==> src/rtl/uart_pkg.sv <==
`default_nettype none
// ============================================================================
//  Module      : uart_pkg
//  Description : Frame format and receiver state encodings, common to the
//                UART transmitter and receiver.
//  Revision    : 1.0  initial release
// ============================================================================
package uart_pkg;

    localparam int UART_DATA_BITS = 8;

    typedef enum logic [2:0] {
        ST_IDLE  = 3'd0,
        ST_START = 3'd1,
        ST_DATA  = 3'd2,
        ST_STOP  = 3'd3,
        ST_BREAK = 3'd4
    } uart_state_e;

endpackage
`default_nettype wire

==> src/rtl/sync_2ff.sv <==
`default_nettype none
// ============================================================================
//  Module      : sync_2ff
//  Description : 1-bit two-flop synchroniser. Resets to 1 so that an idle-high
//                serial line never looks like a start bit coming out of reset.
//  Revision    : 1.0  initial release
// ============================================================================
module sync_2ff (
    input  logic clk,
    input  logic rst,
    input  logic d_i,
    output logic q_o
);

    logic meta_q;
    logic sync_q;

    // Two back-to-back flops give the first stage a cycle to settle.
    always_ff @(posedge clk) begin
        if (rst) begin
            meta_q <= 1'b1;
            sync_q <= 1'b1;
        end else begin
            meta_q <= d_i;
            sync_q <= meta_q;
        end
    end

    assign q_o = sync_q;

endmodule
`default_nettype wire

==> src/rtl/uart_rx.sv <==
`default_nettype none
// ============================================================================
//  Module      : uart_rx
//  Description : UART receiver, 8N1, LSB first, idle-high line. Samples every
//                bit at its centre and reports each good byte with a one-cycle
//                valid strobe, or a one-cycle frame_err if the stop bit is low.
//  Revision    : 1.0  initial release
// ============================================================================
module uart_rx
    import uart_pkg::*;
#(
    parameter int CLKS_PER_BIT = 104
) (
    input  logic                      clk,
    input  logic                      rst,
    input  logic                      rx,
    output logic [UART_DATA_BITS-1:0] data,
    output logic                      valid,
    output logic                      frame_err,
    output logic                      busy
);

    localparam int CNT_W = $clog2(CLKS_PER_BIT);
    localparam int HALF  = CLKS_PER_BIT / 2;

    localparam logic [CNT_W-1:0] c_HALF_LAST = CNT_W'(HALF - 1);
    localparam logic [CNT_W-1:0] c_BIT_LAST  = CNT_W'(CLKS_PER_BIT - 1);
    localparam logic [2:0]       c_IDX_LAST  = 3'(UART_DATA_BITS - 1);

    logic                      w_rx_s;

    uart_state_e               state_q,   state_d;
    logic [CNT_W-1:0]          cnt_q,     cnt_d;
    logic [2:0]                bit_idx_q, bit_idx_d;
    logic [UART_DATA_BITS-1:0] shift_q,   shift_d;
    logic [UART_DATA_BITS-1:0] data_q,    data_d;
    logic                      valid_q,   valid_d;
    logic                      ferr_q,    ferr_d;

    sync_2ff u_sync (
        .clk (clk),
        .rst (rst),
        .d_i (rx),
        .q_o (w_rx_s)
    );

    // State, counters, shift register and output registers.
    always_ff @(posedge clk) begin
        if (rst) begin
            state_q   <= ST_IDLE;
            cnt_q     <= '0;
            bit_idx_q <= '0;
            shift_q   <= '0;
            data_q    <= '0;
            valid_q   <= 1'b0;
            ferr_q    <= 1'b0;
        end else begin
            state_q   <= state_d;
            cnt_q     <= cnt_d;
            bit_idx_q <= bit_idx_d;
            shift_q   <= shift_d;
            data_q    <= data_d;
            valid_q   <= valid_d;
            ferr_q    <= ferr_d;
        end
    end

    // Frame sequencing: half a bit to the start-bit centre, then one full bit
    // period between consecutive samples.
    always_comb begin
        state_d   = state_q;
        cnt_d     = cnt_q;
        bit_idx_d = bit_idx_q;
        shift_d   = shift_q;
        data_d    = data_q;
        valid_d   = 1'b0;
        ferr_d    = 1'b0;

        case (state_q)
            ST_IDLE: begin
                cnt_d = '0;
                if (!w_rx_s) begin
                    state_d = ST_START;
                end
            end

            ST_START: begin
                if (cnt_q == c_HALF_LAST) begin
                    cnt_d = '0;
                    if (!w_rx_s) begin
                        state_d   = ST_DATA;
                        bit_idx_d = '0;
                    end else begin
                        // Line went back high before mid start bit: a glitch.
                        state_d = ST_IDLE;
                    end
                end else begin
                    cnt_d = cnt_q + CNT_W'(1);
                end
            end

            ST_DATA: begin
                if (cnt_q == c_BIT_LAST) begin
                    cnt_d              = '0;
                    shift_d[bit_idx_q] = w_rx_s;
                    if (bit_idx_q == c_IDX_LAST) begin
                        state_d = ST_STOP;
                    end else begin
                        bit_idx_d = bit_idx_q + 3'd1;
                    end
                end else begin
                    cnt_d = cnt_q + CNT_W'(1);
                end
            end

            ST_STOP: begin
                if (cnt_q == c_BIT_LAST) begin
                    cnt_d = '0;
                    if (w_rx_s) begin
                        // Returning to IDLE at mid-stop lets a start bit that
                        // directly follows the stop bit be caught.
                        data_d  = shift_q;
                        valid_d = 1'b1;
                        state_d = ST_IDLE;
                    end else begin
                        ferr_d  = 1'b1;
                        state_d = ST_BREAK;
                    end
                end else begin
                    cnt_d = cnt_q + CNT_W'(1);
                end
            end

            ST_BREAK: begin
                // Hold here while the line stays low so a break gives one error.
                cnt_d = '0;
                if (w_rx_s) begin
                    state_d = ST_IDLE;
                end
            end

            default: begin
                state_d = ST_IDLE;
                cnt_d   = '0;
            end
        endcase
    end

    assign data      = data_q;
    assign valid     = valid_q;
    assign frame_err = ferr_q;
    assign busy      = (state_q != ST_IDLE);

endmodule
`default_nettype wire

==> config.mk <==
export PLATFORM = asap7
export DESIGN_NAME = uart_rx
export DESIGN_NICKNAME = d
export VERILOG_FILES = /design/src/rtl/uart_pkg.sv /design/src/rtl/sync_2ff.sv /design/src/rtl/uart_rx.sv
export SDC_FILE = /design/constraint.sdc
export NUM_CORES = 1
export LEC_CHECK = 0
export ABC_AREA = 1
export BUFFER_PORTS_ARGS = -buffer_cell BUFx4_ASAP7_75t_R
export CAP_MARGIN = 10
export CELL_PAD_IN_SITES_DETAIL_PLACEMENT = 1
export CELL_PAD_IN_SITES_GLOBAL_PLACEMENT = 2
export CORE_UTILIZATION = 40
export CORNER = TC
export CTS_BUF_LIST = BUFx4_ASAP7_75t_R
export DETAILED_ROUTE_END_ITERATION = 6
export PLACE_DENSITY_LB_ADDON = 0.25
export SETUP_SLACK_MARGIN = 40.0
export SLEW_MARGIN = 10
export SYNTH_ARGS = -nofsm -noshare
export SYNTH_HDL_FRONTEND = slang
export SYNTH_SLANG_ARGS = --single-unit
export TNS_END_PERCENT = 10
==> constraint.sdc <==
# times in ps, capacitances in fF
create_clock -name clk -period 280 [get_ports clk]
set_clock_uncertainty 10 [all_clocks]
set_input_delay 28 -clock clk [delete_from_list [all_inputs] [get_ports clk]]
set_output_delay 28 -clock clk [all_outputs]
set_load 5 [all_outputs]
==> reports/metrics.json, run 1 <==
{
  "run_status": {
    "outcome": "complete, no violations"
  },
  "cells_and_area": {
    "fillerInstances": 470,
    "area_growth_syn_to_layout_pct": 25.2,
    "regArea_um2": 9.62,
    "final_common_cell": "INVx1",
    "finish.instance_area_um2": 33.6,
    "post_route_cells_drive_above_1_share": 0.352,
    "layout_common_cells": "INVx1 (36), DFFHQNx1 (33), AOI21x1 (25)",
    "multi_input_comb_area_um2": 15.5,
    "final_net_count": 263,
    "antenna-diode-count": 0
  },
  "grt": {
    "first_global_vias": 1725,
    "overflow_after_grt": 0,
    "grt_pass1_wl_um": 788,
    "groute.usage.overall": 0.0608,
    "grt_start_max_net_pins": 22
  },
  "critical_path": {
    "startpoint_type": "flop",
    "worst_r2r_path_depth": 7,
    "timing.rr.end": "shift_q[7]$_SDFFE_PP0P_",
    "worst-endpoint-arrival_ps": 277,
    "worst_path_max_delay_cell": "DFFHQNx1",
    "cp_num_cells": 7,
    "timing.critical_path.to_type": "flop",
    "critical_path.reg2reg.startpoint": "cnt_q[0]$_SDFF_PP0_",
    "worst-r2r-setup-slack_ps": 35,
    "worst_setup_path_startpoint": "cnt_q[0]$_SDFF_PP0_",
    "cp_data_required_time_ps": 312,
    "critical_path.max_stage_delay_ps": 64,
    "critical_path.top_delay_family": "simple AND/OR/NAND/NOR gates",
    "critPathKind": "reg -> reg",
    "crit_path_max_fanout": 5,
    "cp_num_buf_inv": 1,
    "setup.worst_path.end": "shift_q[7]$_SDFFE_PP0P_",
    "crit_path_cell_trace": "NOR2x2 > NAND2x2 > BUFx3 > NOR2x2 > NAND2x2 > OR3x1 > AOI21x1"
  },
  "clocking": {
    "worstSkewPairLatency_ps": 54,
    "cts_root_buffer": "BUFx4",
    "cts-htree-levels": 2,
    "cts_buffers": 5,
    "tritoncts_num_sinks": 33,
    "cts_tree": "built",
    "max-clock-path-buffers": 2,
    "clkTransAtPathRegs_ps": 23
  },
  "logic_synthesis": {
    "synth_largest_area_cell": "DFFHQNx1",
    "ys_seq_elements": 33,
    "yosys_most_used_dff": "DFFHQNx1",
    "synthesis.yosys.warnings": 1,
    "synth_compound_gate_area_share": 0.227,
    "synth_simple_gate_area_share": 0.300,
    "post_synth.cell_area_avg_um2": 0.124,
    "yosys.area_share.xor_xnor": 0.0239,
    "synth_cells": 216,
    "main_combinational_cell_family_by_area_after_synthesis": "simple AND/OR/NAND/NOR gates",
    "mapped_nets": 219,
    "yosysTopAreaCellShare": 0.359,
    "synth_adder_area_share": 0,
    "synth_async_reset_ratio": 0,
    "synth.area.top_cells": "DFFHQNx1 (36%), AOI21x1 (11%), NOR2x1 (7.8%), OAI21x1 (7.4%), NAND3x1 (6.6%)",
    "yosys.cell_types.count": 24,
    "mappedNetlistArea_um2": 26.8,
    "ys_seq_area_frac": 0.359
  },
  "sta": {
    "setup_viol_count_final": 0,
    "timing_max_transition_violations_final": 0,
    "maximum_operating_frequency_ghz": 4.09,
    "relSlewSlack": 0.686,
    "totalNegativeSetupSlack_ps": 0,
    "final_worst_path_period_share": 0.874,
    "worst_setup_slack_final_ps": 35.4,
    "grt_setup_unrepaired": "yes",
    "min_period_ps": 245,
    "timing_worst_slew_pin_value_ps": 100,
    "report.final.hold_viol_count": 0
  },
  "place": {
    "dp_hpwl_um": 357,
    "gp_routability_congestion": 0.528,
    "area_after_detailed_placement_um2": 30.2,
    "port_buffers": 13,
    "pre_cts_slack_ps": 17.6
  },
  "die": {
    "io_pins": 14,
    "fp.dieH_um": 10.2,
    "floorplan.die.width_um": 10.2,
    "fp.dieArea_um2": 104,
    "coreArea_um2": 66.0,
    "core.rowCount": 30,
    "floorplan.initialDensity": 0.406
  },
  "route": {
    "post_drt_via_cell_ratio": 5.47,
    "final_antenna_net_count": 0,
    "wirelength_um": 481,
    "detailroute.via_count": 1757,
    "detailedRoute.firstPassIterationCount": 2,
    "post_drt_wl_per_cell_um": 1.50,
    "drt_iter0_drc": 34,
    "detailed_route_drc_error_count": 0
  },
  "flow_run": {
    "drv.max_cap_violation_count": 0
  },
  "min_path": {
    "worst_hold_path_type": "in -> reg"
  },
  "power_and_ir_drop": {
    "p_leak_nw": 33.3,
    "power-per-cell-area_mw_per_mm2": 11100,
    "irDropWorstVdd_v": 0.00224
  }
}
-- per-stage QoR --
stage	hold slack (ps)	cells	utilization	power, mW
after global placement	38.1	292	0.457	0.272
final	2.35	321	0.508	0.373
after global routing	2.41	321	0.508	0.387
after detailed placement	37.9	292	0.457	0.272
after CTS	0.718	311	0.486	0.374
after floorplan	28.1	216	-	0.254
-- power breakdown --
group	leakage [nW]	internal, mW	switching, mW
Sequential	7.24	0.150	0.00442
Combinational	25.3	0.0541	0.0783
Clock	0.801	0.0358	0.0511
Total	33.3	0.239	0.134
-- Yosys cell counts (3+ instances only) --
cell      number
OR3x1          8
NAND3x1       11
AOI21x1       25
AND2x2         8
BUFx2          4
DFFHQNx1      33
OA21x2         8
NAND2x1       16
AO21x1         3
XOR2x2         3
INVx1         40
NOR2x1        24
OAI21x1       17
-- sequential cells by signal, indices dropped and copies added (netlist names) --
signal / flops
frame_err: 1
state_q: 3
shift_q: 8
bit_idx_q: 3
data: 8
u_sync.meta_q: 1
u_sync.q_o: 1
valid: 1
cnt_q: 7
-- cells by family after synthesis --
kind of cell | count (synthesis)
xor+xnor | 4
buf+inv | 48
compound gates | 54
flops | 33
simple gates | 77
-- worst register-to-register path: cells and delay by family (launching register included) --
| kind | cells | stage delay (ps) |
|---|---|---|
| compound gates | 1 | 13 |
| buf+inv | 1 | 26 |
| simple gates | 5 | 120 |
| flops | 1 | 64 |
-- metal layers --
metal | track usage | vias to the layer above | part of all wire | wire length, um
M7 | 0 | - | 0 | 0
M6 | 0 | 0 | 0 | 0
M5 | 0.0147 | 0 | 0.017 | 8
M4 | 0.0190 | 9 | 0.040 | 19
M3 | 0.116 | 30 | 0.47 | 228
M2 | 0.147 | 953 | 0.47 | 224
M1 | - | 765 | - | -
-- layout make-up --
class	count	area share
inverters	42	0.0573
clock inverters	3	0.00608
flip-flops and latches	33	0.287
repair buffers	42	0.122
multi-input cells	136	0.460
clock buffers	5	0.0152
well taps	60	0.0521
-- what timing repair did --
item / CTS / global route
resized for setup: 2 / 11
cloned: 0 / 1
setup buffers: 10 / 9
endpoints found under the setup margin: 27 / 27
hold endpoints to repair: 1 / 0
hold buffers: 1 / 0
pin swaps: 2 / 9
-- worst min path at each step --
stage                                          end  cells past startpoint  slack (ps)                     start
after floorplan           u_sync.meta_q$_SDFF_PP1_                      1          28                        rx
after global placement       u_sync.q_o$_SDFF_PP1_                      1          38  u_sync.meta_q$_SDFF_PP1_
after detailed placement     u_sync.q_o$_SDFF_PP1_                      1          38  u_sync.meta_q$_SDFF_PP1_
after CTS                  shift_q[7]$_SDFFE_PP0P_                      2         0.7                       rst
after global routing       shift_q[5]$_SDFFE_PP0P_                      2           2                       rst
final                      shift_q[7]$_SDFFE_PP0P_                      2           2                       rst
No activity file was read; power rests on OpenSTA's default activity.
==> run 2: changes to the inputs <==
--- a/config.mk
+++ b/config.mk
@@ -5,7 +5,7 @@
 export SDC_FILE = /design/constraint.sdc
 export NUM_CORES = 1
 export LEC_CHECK = 0
-export ABC_AREA = 1
+export ABC_AREA = 0
 export BUFFER_PORTS_ARGS = -buffer_cell BUFx4_ASAP7_75t_R
 export CAP_MARGIN = 10
 export CELL_PAD_IN_SITES_DETAIL_PLACEMENT = 1
==> reports/metrics.json, run 2 <==
{
  "run_status": {
    "outcome": "finished with violations",
    "violations": "setup timing"
  },
  "grt": {
    "grt_pass1_wl": {"value": 798, "unit": "um", "change": "+1.3%"},
    "grt_start_max_net_pins": {"value": 19, "change": "-14%"},
    "groute.usage.overall": {"value": 0.0700, "change": "+0.00919"},
    "first_global_vias": {"value": 1766, "change": "+2.4%"},
    "overflow_after_grt": {"value": 0, "change": "unchanged"}
  },
  "logic_synthesis": {
    "synth_cells": {"value": 178, "change": "-18%"},
    "post-synth-top-count-cell": "DFFHQNx1",
    "ys_seq_elements": {"value": 33, "change": "unchanged"},
    "yosys_most_used_dff": "DFFHQNx1",
    "mappedNetlistArea": {"value": 23.2, "unit": "um2", "change": "-13%"},
    "ys_seq_area_frac": {"value": 0.415, "change": "+0.0560"},
    "yosysTopAreaCellShare": {"value": 0.415, "change": "+0.0560"},
    "synth_top_cells_by_count": "DFFHQNx1 (33), INVx1 (27), NAND2x1 (18), OA211x2 (16), AND3x1 (13)",
    "synth_async_reset_ratio": {"value": 0, "change": "unchanged"},
    "mapped_nets": {"value": 181, "change": "-17%"},
    "synth_largest_area_cell": "DFFHQNx1",
    "synth.area.top_cells": "DFFHQNx1 (42%), OA211x2 (8.1%), NAND2x1 (6.8%), INVx1 (5.1%), AND3x1 (4.9%)",
    "yosys.cell_types.count": {"value": 28, "change": "+17%"},
    "synthesis.yosys.warnings": {"value": 1, "change": "unchanged"},
    "post_synth.cell_area_avg": {"value": 0.130, "unit": "um2", "change": "+5.0%"}
  },
  "critical_path": {
    "cp_data_required_time": {"value": 321, "unit": "ps", "change": "+9 ps"},
    "critical_path.reg2reg.startpoint": "cnt_q[1]$_SDFF_PP0_",
    "worst-endpoint-arrival": {"value": 331, "unit": "ps", "change": "+54 ps"},
    "timing.critical_path.to_type": "flop",
    "startpoint_type": "flop",
    "critPathKind": "reg -> reg",
    "critical_path.max_stage_delay": {"value": 72, "unit": "ps", "change": "+8 ps"},
    "crit_path_max_fanout": {"value": 8, "change": "+3"},
    "worst_path_max_delay_cell": "OR5x2",
    "worst_setup_path_startpoint": "cnt_q[1]$_SDFF_PP0_",
    "crit_path_cell_trace": "OR2x2 > OR5x2 > OR3x1 > OR4x1 > OA211x2"
  },
  "route": {
    "drt_iter0_drc": {"value": 17, "change": "-50%"},
    "post_drt_via_cell_ratio": {"value": 6.31, "change": "+15%"},
    "final_antenna_net_count": {"value": 0, "change": "unchanged"},
    "detailedRoute.firstPassIterationCount": {"value": 3, "change": "+1"},
    "detailroute.via_count": {"value": 1748, "change": "-0.51%"},
    "post_drt_wl_per_cell": {"value": 1.74, "unit": "um", "change": "+16%"},
    "wirelength": {"value": 481, "unit": "um", "change": "unchanged"},
    "detailed_route_drc_error_count": {"value": 0, "change": "unchanged"}
  },
  "sta": {
    "whs": {"value": 0.633, "unit": "ps", "change": "-1.72 ps"},
    "totalNegativeSetupSlack": {"value": -19.5, "unit": "ps", "change": "-19.5 ps"},
    "setup_viol_count_final": {"value": 3, "change": "+3"},
    "timing_max_transition_violations_final": {"value": 0, "change": "unchanged"},
    "min_period": {"value": 290, "unit": "ps", "change": "+44.9 ps"},
    "timing_worst_slew_pin_value": {"value": 59.9, "unit": "ps", "change": "-40.4 ps"},
    "relSlewSlack": {"value": 0.813, "change": "+0.126"},
    "final_worst_path_period_share": {"value": 1.03, "change": "+0.160"},
    "worst_setup_slack_final": {"value": -9.57, "unit": "ps", "change": "-44.9 ps"},
    "maximum_operating_frequency": {"value": 3.45, "unit": "GHz", "change": "-16%"},
    "report.final.hold_viol_count": {"value": 0, "change": "unchanged"},
    "grt_setup_unrepaired": "yes"
  },
  "clocking": {
    "cts-htree-levels": {"value": 2, "change": "unchanged"},
    "cts_root_buffer": "BUFx4",
    "max-clock-path-buffers": {"value": 2, "change": "unchanged"},
    "clkTransAtPathRegs": {"value": 22, "unit": "ps", "change": "about the same"},
    "tritoncts_num_sinks": {"value": 33, "change": "unchanged"},
    "worstSkewPairLatency": {"value": 55, "unit": "ps", "change": "about the same"},
    "cts_tree": "built",
    "cts_buffers": {"value": 5, "change": "unchanged"}
  },
  "min_path": {
    "hold_path.startpoint": "rst",
    "worst_hold_path_type": "in -> reg"
  },
  "die": {
    "coreArea": {"value": 55.1, "unit": "um2", "change": "-17%"},
    "fp.dieArea": {"value": 92.4, "unit": "um2", "change": "-11%"},
    "floorplan.die.width": {"value": 9.61, "unit": "um", "change": "-5.6%"},
    "fp.dieH": {"value": 9.61, "unit": "um", "change": "-5.6%"},
    "core.rowCount": {"value": 27, "change": "-10%"},
    "io_pins": {"value": 14, "change": "unchanged"},
    "floorplan.initialDensity": {"value": 0.421, "change": "+0.0149"}
  },
  "place": {
    "area_after_detailed_placement": {"value": 27.6, "unit": "um2", "change": "-8.6%"},
    "dp_hpwl": {"value": 347, "unit": "um", "change": "-2.9%"},
    "pre_cts_slack": {"value": -17.2, "unit": "ps", "change": "-34.8 ps"},
    "port_buffers": {"value": 13, "change": "unchanged"},
    "gp_routability_congestion": {"value": 0.489, "change": "-7.3%"}
  },
  "cells_and_area": {
    "final_common_cell": "DFFHQNx1",
    "area_growth_syn_to_layout_pct": 28.1,
    "fin_util": {"value": 0.539, "change": "+0.0307"},
    "antenna-diode-count": {"value": 0, "change": "unchanged"},
    "post_route_cells_drive_above_1_share": {"value": 0.417, "change": "+0.0645"},
    "final_net_count": {"value": 225, "change": "-14%"},
    "layout_common_cells": "DFFHQNx1 (33), BUFx3 (28), INVx1 (27)",
    "finish.instance_area": {"value": 29.7, "unit": "um2", "change": "-12%"}
  },
  "power_and_ir_drop": {
    "irDropWorstVdd": {"value": 0.00280, "unit": "V", "change": "+25%"},
    "power-per-cell-area": {"value": 11400, "unit": "mW/mm2", "change": "+2.7%"},
    "p_leak": {"value": 30.6, "unit": "nW", "change": "-8.0%"}
  },
  "flow_run": {
    "drv.max_cap_violation_count": {"value": 0, "change": "unchanged"}
  }
}
-- run 2: cell types whose count changed after synthesis, moves of 5 or more --
cell | previous run | this run
INVx1 | 40 | 27
OR4x1 | 0 | 5
OAI21x1 | 17 | 2
OA211x2 | 1 | 16
AOI21x1 | 25 | 2
OR5x1 | 0 | 6
AND3x1 | 2 | 13
NAND3x1 | 11 | 0
NOR2x1 | 24 | 6
OA21x2 | 8 | 3
-- run 2: logic make-up (layout without fill, tap and decap cells) --
group,after synthesis,in the layout,share of synthesized area
compound gates,33,33,0.179
flops,33,33,0.415
simple gates,72,73,0.298
buf+inv,36,80,0.0805
xor+xnor,4,4,0.0277
-- run 2: worst max-delay path: cells and delay by family, from the launching register on --
kind,cells,cell delay [ps]
AOI/OAI and AO/OA,1,37
and+or+nand+nor,4,178
DFF,1,60
-- run 2: power breakdown --
group	leakage (nW)	switching, mW	internal, mW
Combinational	22.6	0.0539	0.0482
Clock	0.801	0.0498	0.0358
Sequential	7.23	0.00317	0.148
Total	30.6	0.107	0.232
-- run 2: cell type report --
cell class	count	area [um2]
multi-input combinational	110	12.3
inverter	27	1.18
sequential	33	9.62
clock inverter	3	0.204
timing repair buffer	45	4.26
tap	54	1.57
fill	400	25.4
clock buffer	5	0.510
-- run 2: final timing paths --
path / endpoint / slack (ps) / cells after the start
worst max register to register: shift_q[6]$_SDFFE_PP0P_ / -10 / 5
worst min register to register: u_sync.q_o$_SDFF_PP1_ / 33 / 1
worst min-delay path: shift_q[4]$_SDFFE_PP0P_ / 0.6 / 3
worst max-delay path: shift_q[6]$_SDFFE_PP0P_ / -10 / 5
-- run 2: through the flow --
stage / instances / total power [mW]
global placement: 261 / 0.242
floorplan: 178 / 0.219
finish: 277 / 0.339
detailed placement: 261 / 0.243
CTS: 276 / 0.341
global route: 277 / 0.349
-- run 2: what timing repair did --
action                                 4_1_cts  5_1_grt
setup buffers                                4        1
gates resized for setup                     10        0
hold buffers                                 2        0
endpoints found under the hold margin        5        0
pin swaps                                   53       10
setup endpoints to repair                   29       30
gates cloned                                 1        0
-- run 2: metal layers --
layer,track usage,routed length [um],vias to the layer above
M5,0.0181,10,0
M2,0.133,177,968
M7,0,0,-
M6,0,0,0
M1,-,-,712
M4,0.0224,28,11
M3,0.162,264,57
==> run 3: changes to the inputs <==
--- a/config.mk
+++ b/config.mk
@@ -10,7 +10,7 @@
 export CAP_MARGIN = 10
 export CELL_PAD_IN_SITES_DETAIL_PLACEMENT = 1
 export CELL_PAD_IN_SITES_GLOBAL_PLACEMENT = 2
-export CORE_UTILIZATION = 40
+export CORE_UTILIZATION = 42
 export CORNER = TC
 export CTS_BUF_LIST = BUFx4_ASAP7_75t_R
 export DETAILED_ROUTE_END_ITERATION = 6
==> constraint.sdc (replaced) <==
# times in ps, capacitances in fF
create_clock -name clk -period 350 [get_ports clk]
set_clock_uncertainty 10 [all_clocks]
set_input_delay 35 -clock clk [delete_from_list [all_inputs] [get_ports clk]]
set_output_delay 35 -clock clk [all_outputs]
set_load 5 [all_outputs]
==> reports/metrics.json, run 3 (synthesized netlist as in run 2, its figures left out) <==
{
  "die": {
    "io_pins": {"value": 14, "change": "unchanged"},
    "fp.dieArea": {"value": 88.9, "unit": "um2", "change": "-3.8%"},
    "floorplan.die.width": {"value": 9.43, "unit": "um", "change": "-1.9%"},
    "coreArea": {"value": 53.9, "unit": "um2", "change": "-2.1%"},
    "fp.dieH": {"value": 9.43, "unit": "um", "change": "-1.9%"},
    "floorplan.initialDensity": {"value": 0.430, "change": "+0.00921"},
    "core.rowCount": {"value": 27, "change": "unchanged"}
  },
  "grt": {
    "groute.usage.overall": {"value": 0.0610, "change": "-0.00899"},
    "grt_pass1_wl": {"value": 696, "unit": "um", "change": "-13%"},
    "overflow_after_grt": {"value": 0, "change": "unchanged"},
    "first_global_vias": {"value": 1589, "change": "-10%"},
    "grt_start_max_net_pins": {"value": 19, "change": "unchanged"}
  },
  "cells_and_area": {
    "area_growth_syn_to_layout_pct": 14.5,
    "final_common_cell": "DFFHQNx1",
    "post_route_cells_drive_above_1_share": {"value": 0.318, "change": "-0.0991"},
    "fillerInstances": {"value": 368, "change": "-8.0%"},
    "final_net_count": {"value": 197, "change": "-12%"},
    "layout_common_cells": "DFFHQNx1 (33), INVx1 (27), BUFx4 (19)",
    "antenna-diode-count": {"value": 0, "change": "unchanged"}
  },
  "place": {
    "dp_hpwl": {"value": 304, "unit": "um", "change": "-12%"},
    "pre_cts_slack": {"value": 51.4, "unit": "ps", "change": "+68.6 ps"},
    "port_buffers": {"value": 13, "change": "unchanged"},
    "gp_routability_congestion": {"value": 0.485, "change": "-0.90%"}
  },
  "clocking": {
    "tritoncts_num_sinks": {"value": 33, "change": "unchanged"},
    "cts_root_buffer": "BUFx4",
    "cts_buffers": {"value": 5, "change": "unchanged"},
    "worstSkewPairLatency": {"value": 54, "unit": "ps", "change": "about the same"},
    "cts_setup_buffers": {"value": 0, "change": "-4"},
    "clkTransAtPathRegs": {"value": 21, "unit": "ps", "change": "about the same"},
    "cts_tree": "built",
    "cts_hold_repair.buffers": {"value": 2, "change": "unchanged"},
    "max-clock-path-buffers": {"value": 2, "change": "unchanged"},
    "cts-htree-levels": {"value": 2, "change": "unchanged"},
    "cts.repair.resized": {"value": 0, "change": "-10"}
  },
  "critical_path": {
    "timing.rr.end": "shift_q[6]$_SDFFE_PP0P_",
    "timing.critical_path.to_type": "flop",
    "setup.worst_path.end": "shift_q[6]$_SDFFE_PP0P_",
    "critPathKind": "reg -> reg",
    "critical_path.reg2reg.startpoint": "cnt_q[0]$_SDFF_PP0_",
    "cp_data_required_time": {"value": 390, "unit": "ps", "change": "+69 ps"},
    "worst-r2r-setup-slack": {"value": 49, "unit": "ps", "change": "+58 ps"},
    "startpoint_type": "flop",
    "worst-endpoint-arrival": {"value": 342, "unit": "ps", "change": "+11 ps"},
    "crit_path_max_fanout": {"value": 8, "change": "unchanged"},
    "worst_setup_path_startpoint": "cnt_q[0]$_SDFF_PP0_",
    "worst_r2r_path_depth": {"value": 5, "change": "unchanged"}
  },
  "sta": {
    "min_period": {"value": 301, "unit": "ps", "change": "+11.8 ps"},
    "final_worst_path_period_share": {"value": 0.861, "change": "-0.173"},
    "worst_setup_slack_final": {"value": 48.7, "unit": "ps", "change": "+58.2 ps"},
    "grt_setup_unrepaired": "no",
    "report.final.hold_viol_count": {"value": 0, "change": "unchanged"},
    "timing_worst_slew_pin_value": {"value": 89.0, "unit": "ps", "change": "+29.1 ps"},
    "relSlewSlack": {"value": 0.722, "change": "-0.0910"},
    "whs": {"value": 8.37, "unit": "ps", "change": "+7.73 ps"},
    "maximum_operating_frequency": {"value": 3.32, "unit": "GHz", "change": "-3.9%"},
    "timing_max_transition_violations_final": {"value": 0, "change": "unchanged"},
    "totalNegativeSetupSlack": {"value": 0, "unit": "ps", "change": "+19.5 ps"},
    "setup_viol_count_final": {"value": 0, "change": "-3"}
  },
  "power_and_ir_drop": {
    "irDropWorstVdd": {"value": 0.00176, "unit": "V", "change": "-37%"},
    "fin_total_pwr": {"value": 0.251, "unit": "mW", "change": "-26%"},
    "power-per-cell-area": {"value": 9460, "unit": "mW/mm2", "change": "-17%"},
    "p_leak": {"value": 24.3, "unit": "nW", "change": "-21%"}
  },
  "run_status": {
    "outcome": "complete, no violations"
  },
  "route": {
    "post_drt_wl_per_cell": {"value": 1.62, "unit": "um", "change": "-6.6%"},
    "detailed_route_drc_error_count": {"value": 0, "change": "unchanged"},
    "wirelength": {"value": 404, "unit": "um", "change": "-16%"},
    "final_antenna_net_count": {"value": 0, "change": "unchanged"},
    "post_drt_via_cell_ratio": {"value": 6.36, "change": "+0.74%"},
    "drt_iter0_drc": {"value": 22, "change": "+5"},
    "detailedRoute.firstPassIterationCount": {"value": 3, "change": "unchanged"},
    "detailroute.via_count": {"value": 1583, "change": "-9.4%"}
  },
  "min_path": {
    "worst_hold_path_type": "in -> reg"
  },
  "flow_run": {
    "drv.max_cap_violation_count": {"value": 0, "change": "unchanged"}
  }
}
## run 3: worst min path at each step
stage,startpoint,end,slack (ps),depth (start not counted)
floorplan,rx,u_sync.meta_q$_SDFF_PP1_,35,1
global placement,u_sync.meta_q$_SDFF_PP1_,u_sync.q_o$_SDFF_PP1_,36,1
detailed placement,u_sync.meta_q$_SDFF_PP1_,u_sync.q_o$_SDFF_PP1_,36,1
CTS,rst,shift_q[4]$_SDFFE_PP0P_,7,3
global route,rst,shift_q[4]$_SDFFE_PP0P_,7,3
finish,rst,shift_q[4]$_SDFFE_PP0P_,8,3
## run 3: layout make-up
class,instances,area [um2],area share
repair buffers,18,1.74,0.0654
clock inverters,2,0.117,0.00440
clock buffers,6,0.612,0.0231
inverters,27,1.18,0.0445
multi-input cells,109,11.7,0.441
flip-flops and latches,33,9.62,0.363
well taps,54,1.57,0.0593
## run 3: critical path, stage by stage, from the launching register on
cell      delay [ps]
DFFHQNx1          68
OR2x2             34
OR5x1             72
OR3x1             40
OR4x1             37
OA211x2           35
## run 3: report_power, final
group	switching, mW	internal [mW]	total (mW)	leakage [nW]
Clock	0.0371	0.0322	0.0694	0.819
Sequential	0.00718	0.119	0.126	7.23
Combinational	0.0322	0.0234	0.0556	16.3
Total	0.0765	0.175	0.251	24.3
## run 3: metal layers
layer,GRT usage,wire (um),vias up
M7,0,0,-
M2,0.130,169,870
M4,0.0261,25,12
M6,0,0,0
M1,-,-,652
M3,0.121,200,49
M5,0.0185,8,0
## run 3: stage by stage
stage | cells | utilization | instance area [um2]
after CTS | 249 | 0.492 | 26.5
after floorplan | 178 | - | 23.2
after detailed placement | 239 | 0.476 | 25.7
after global routing | 249 | 0.492 | 26.5
after global placement | 239 | 0.476 | 25.7
final | 249 | 0.492 | 26.5
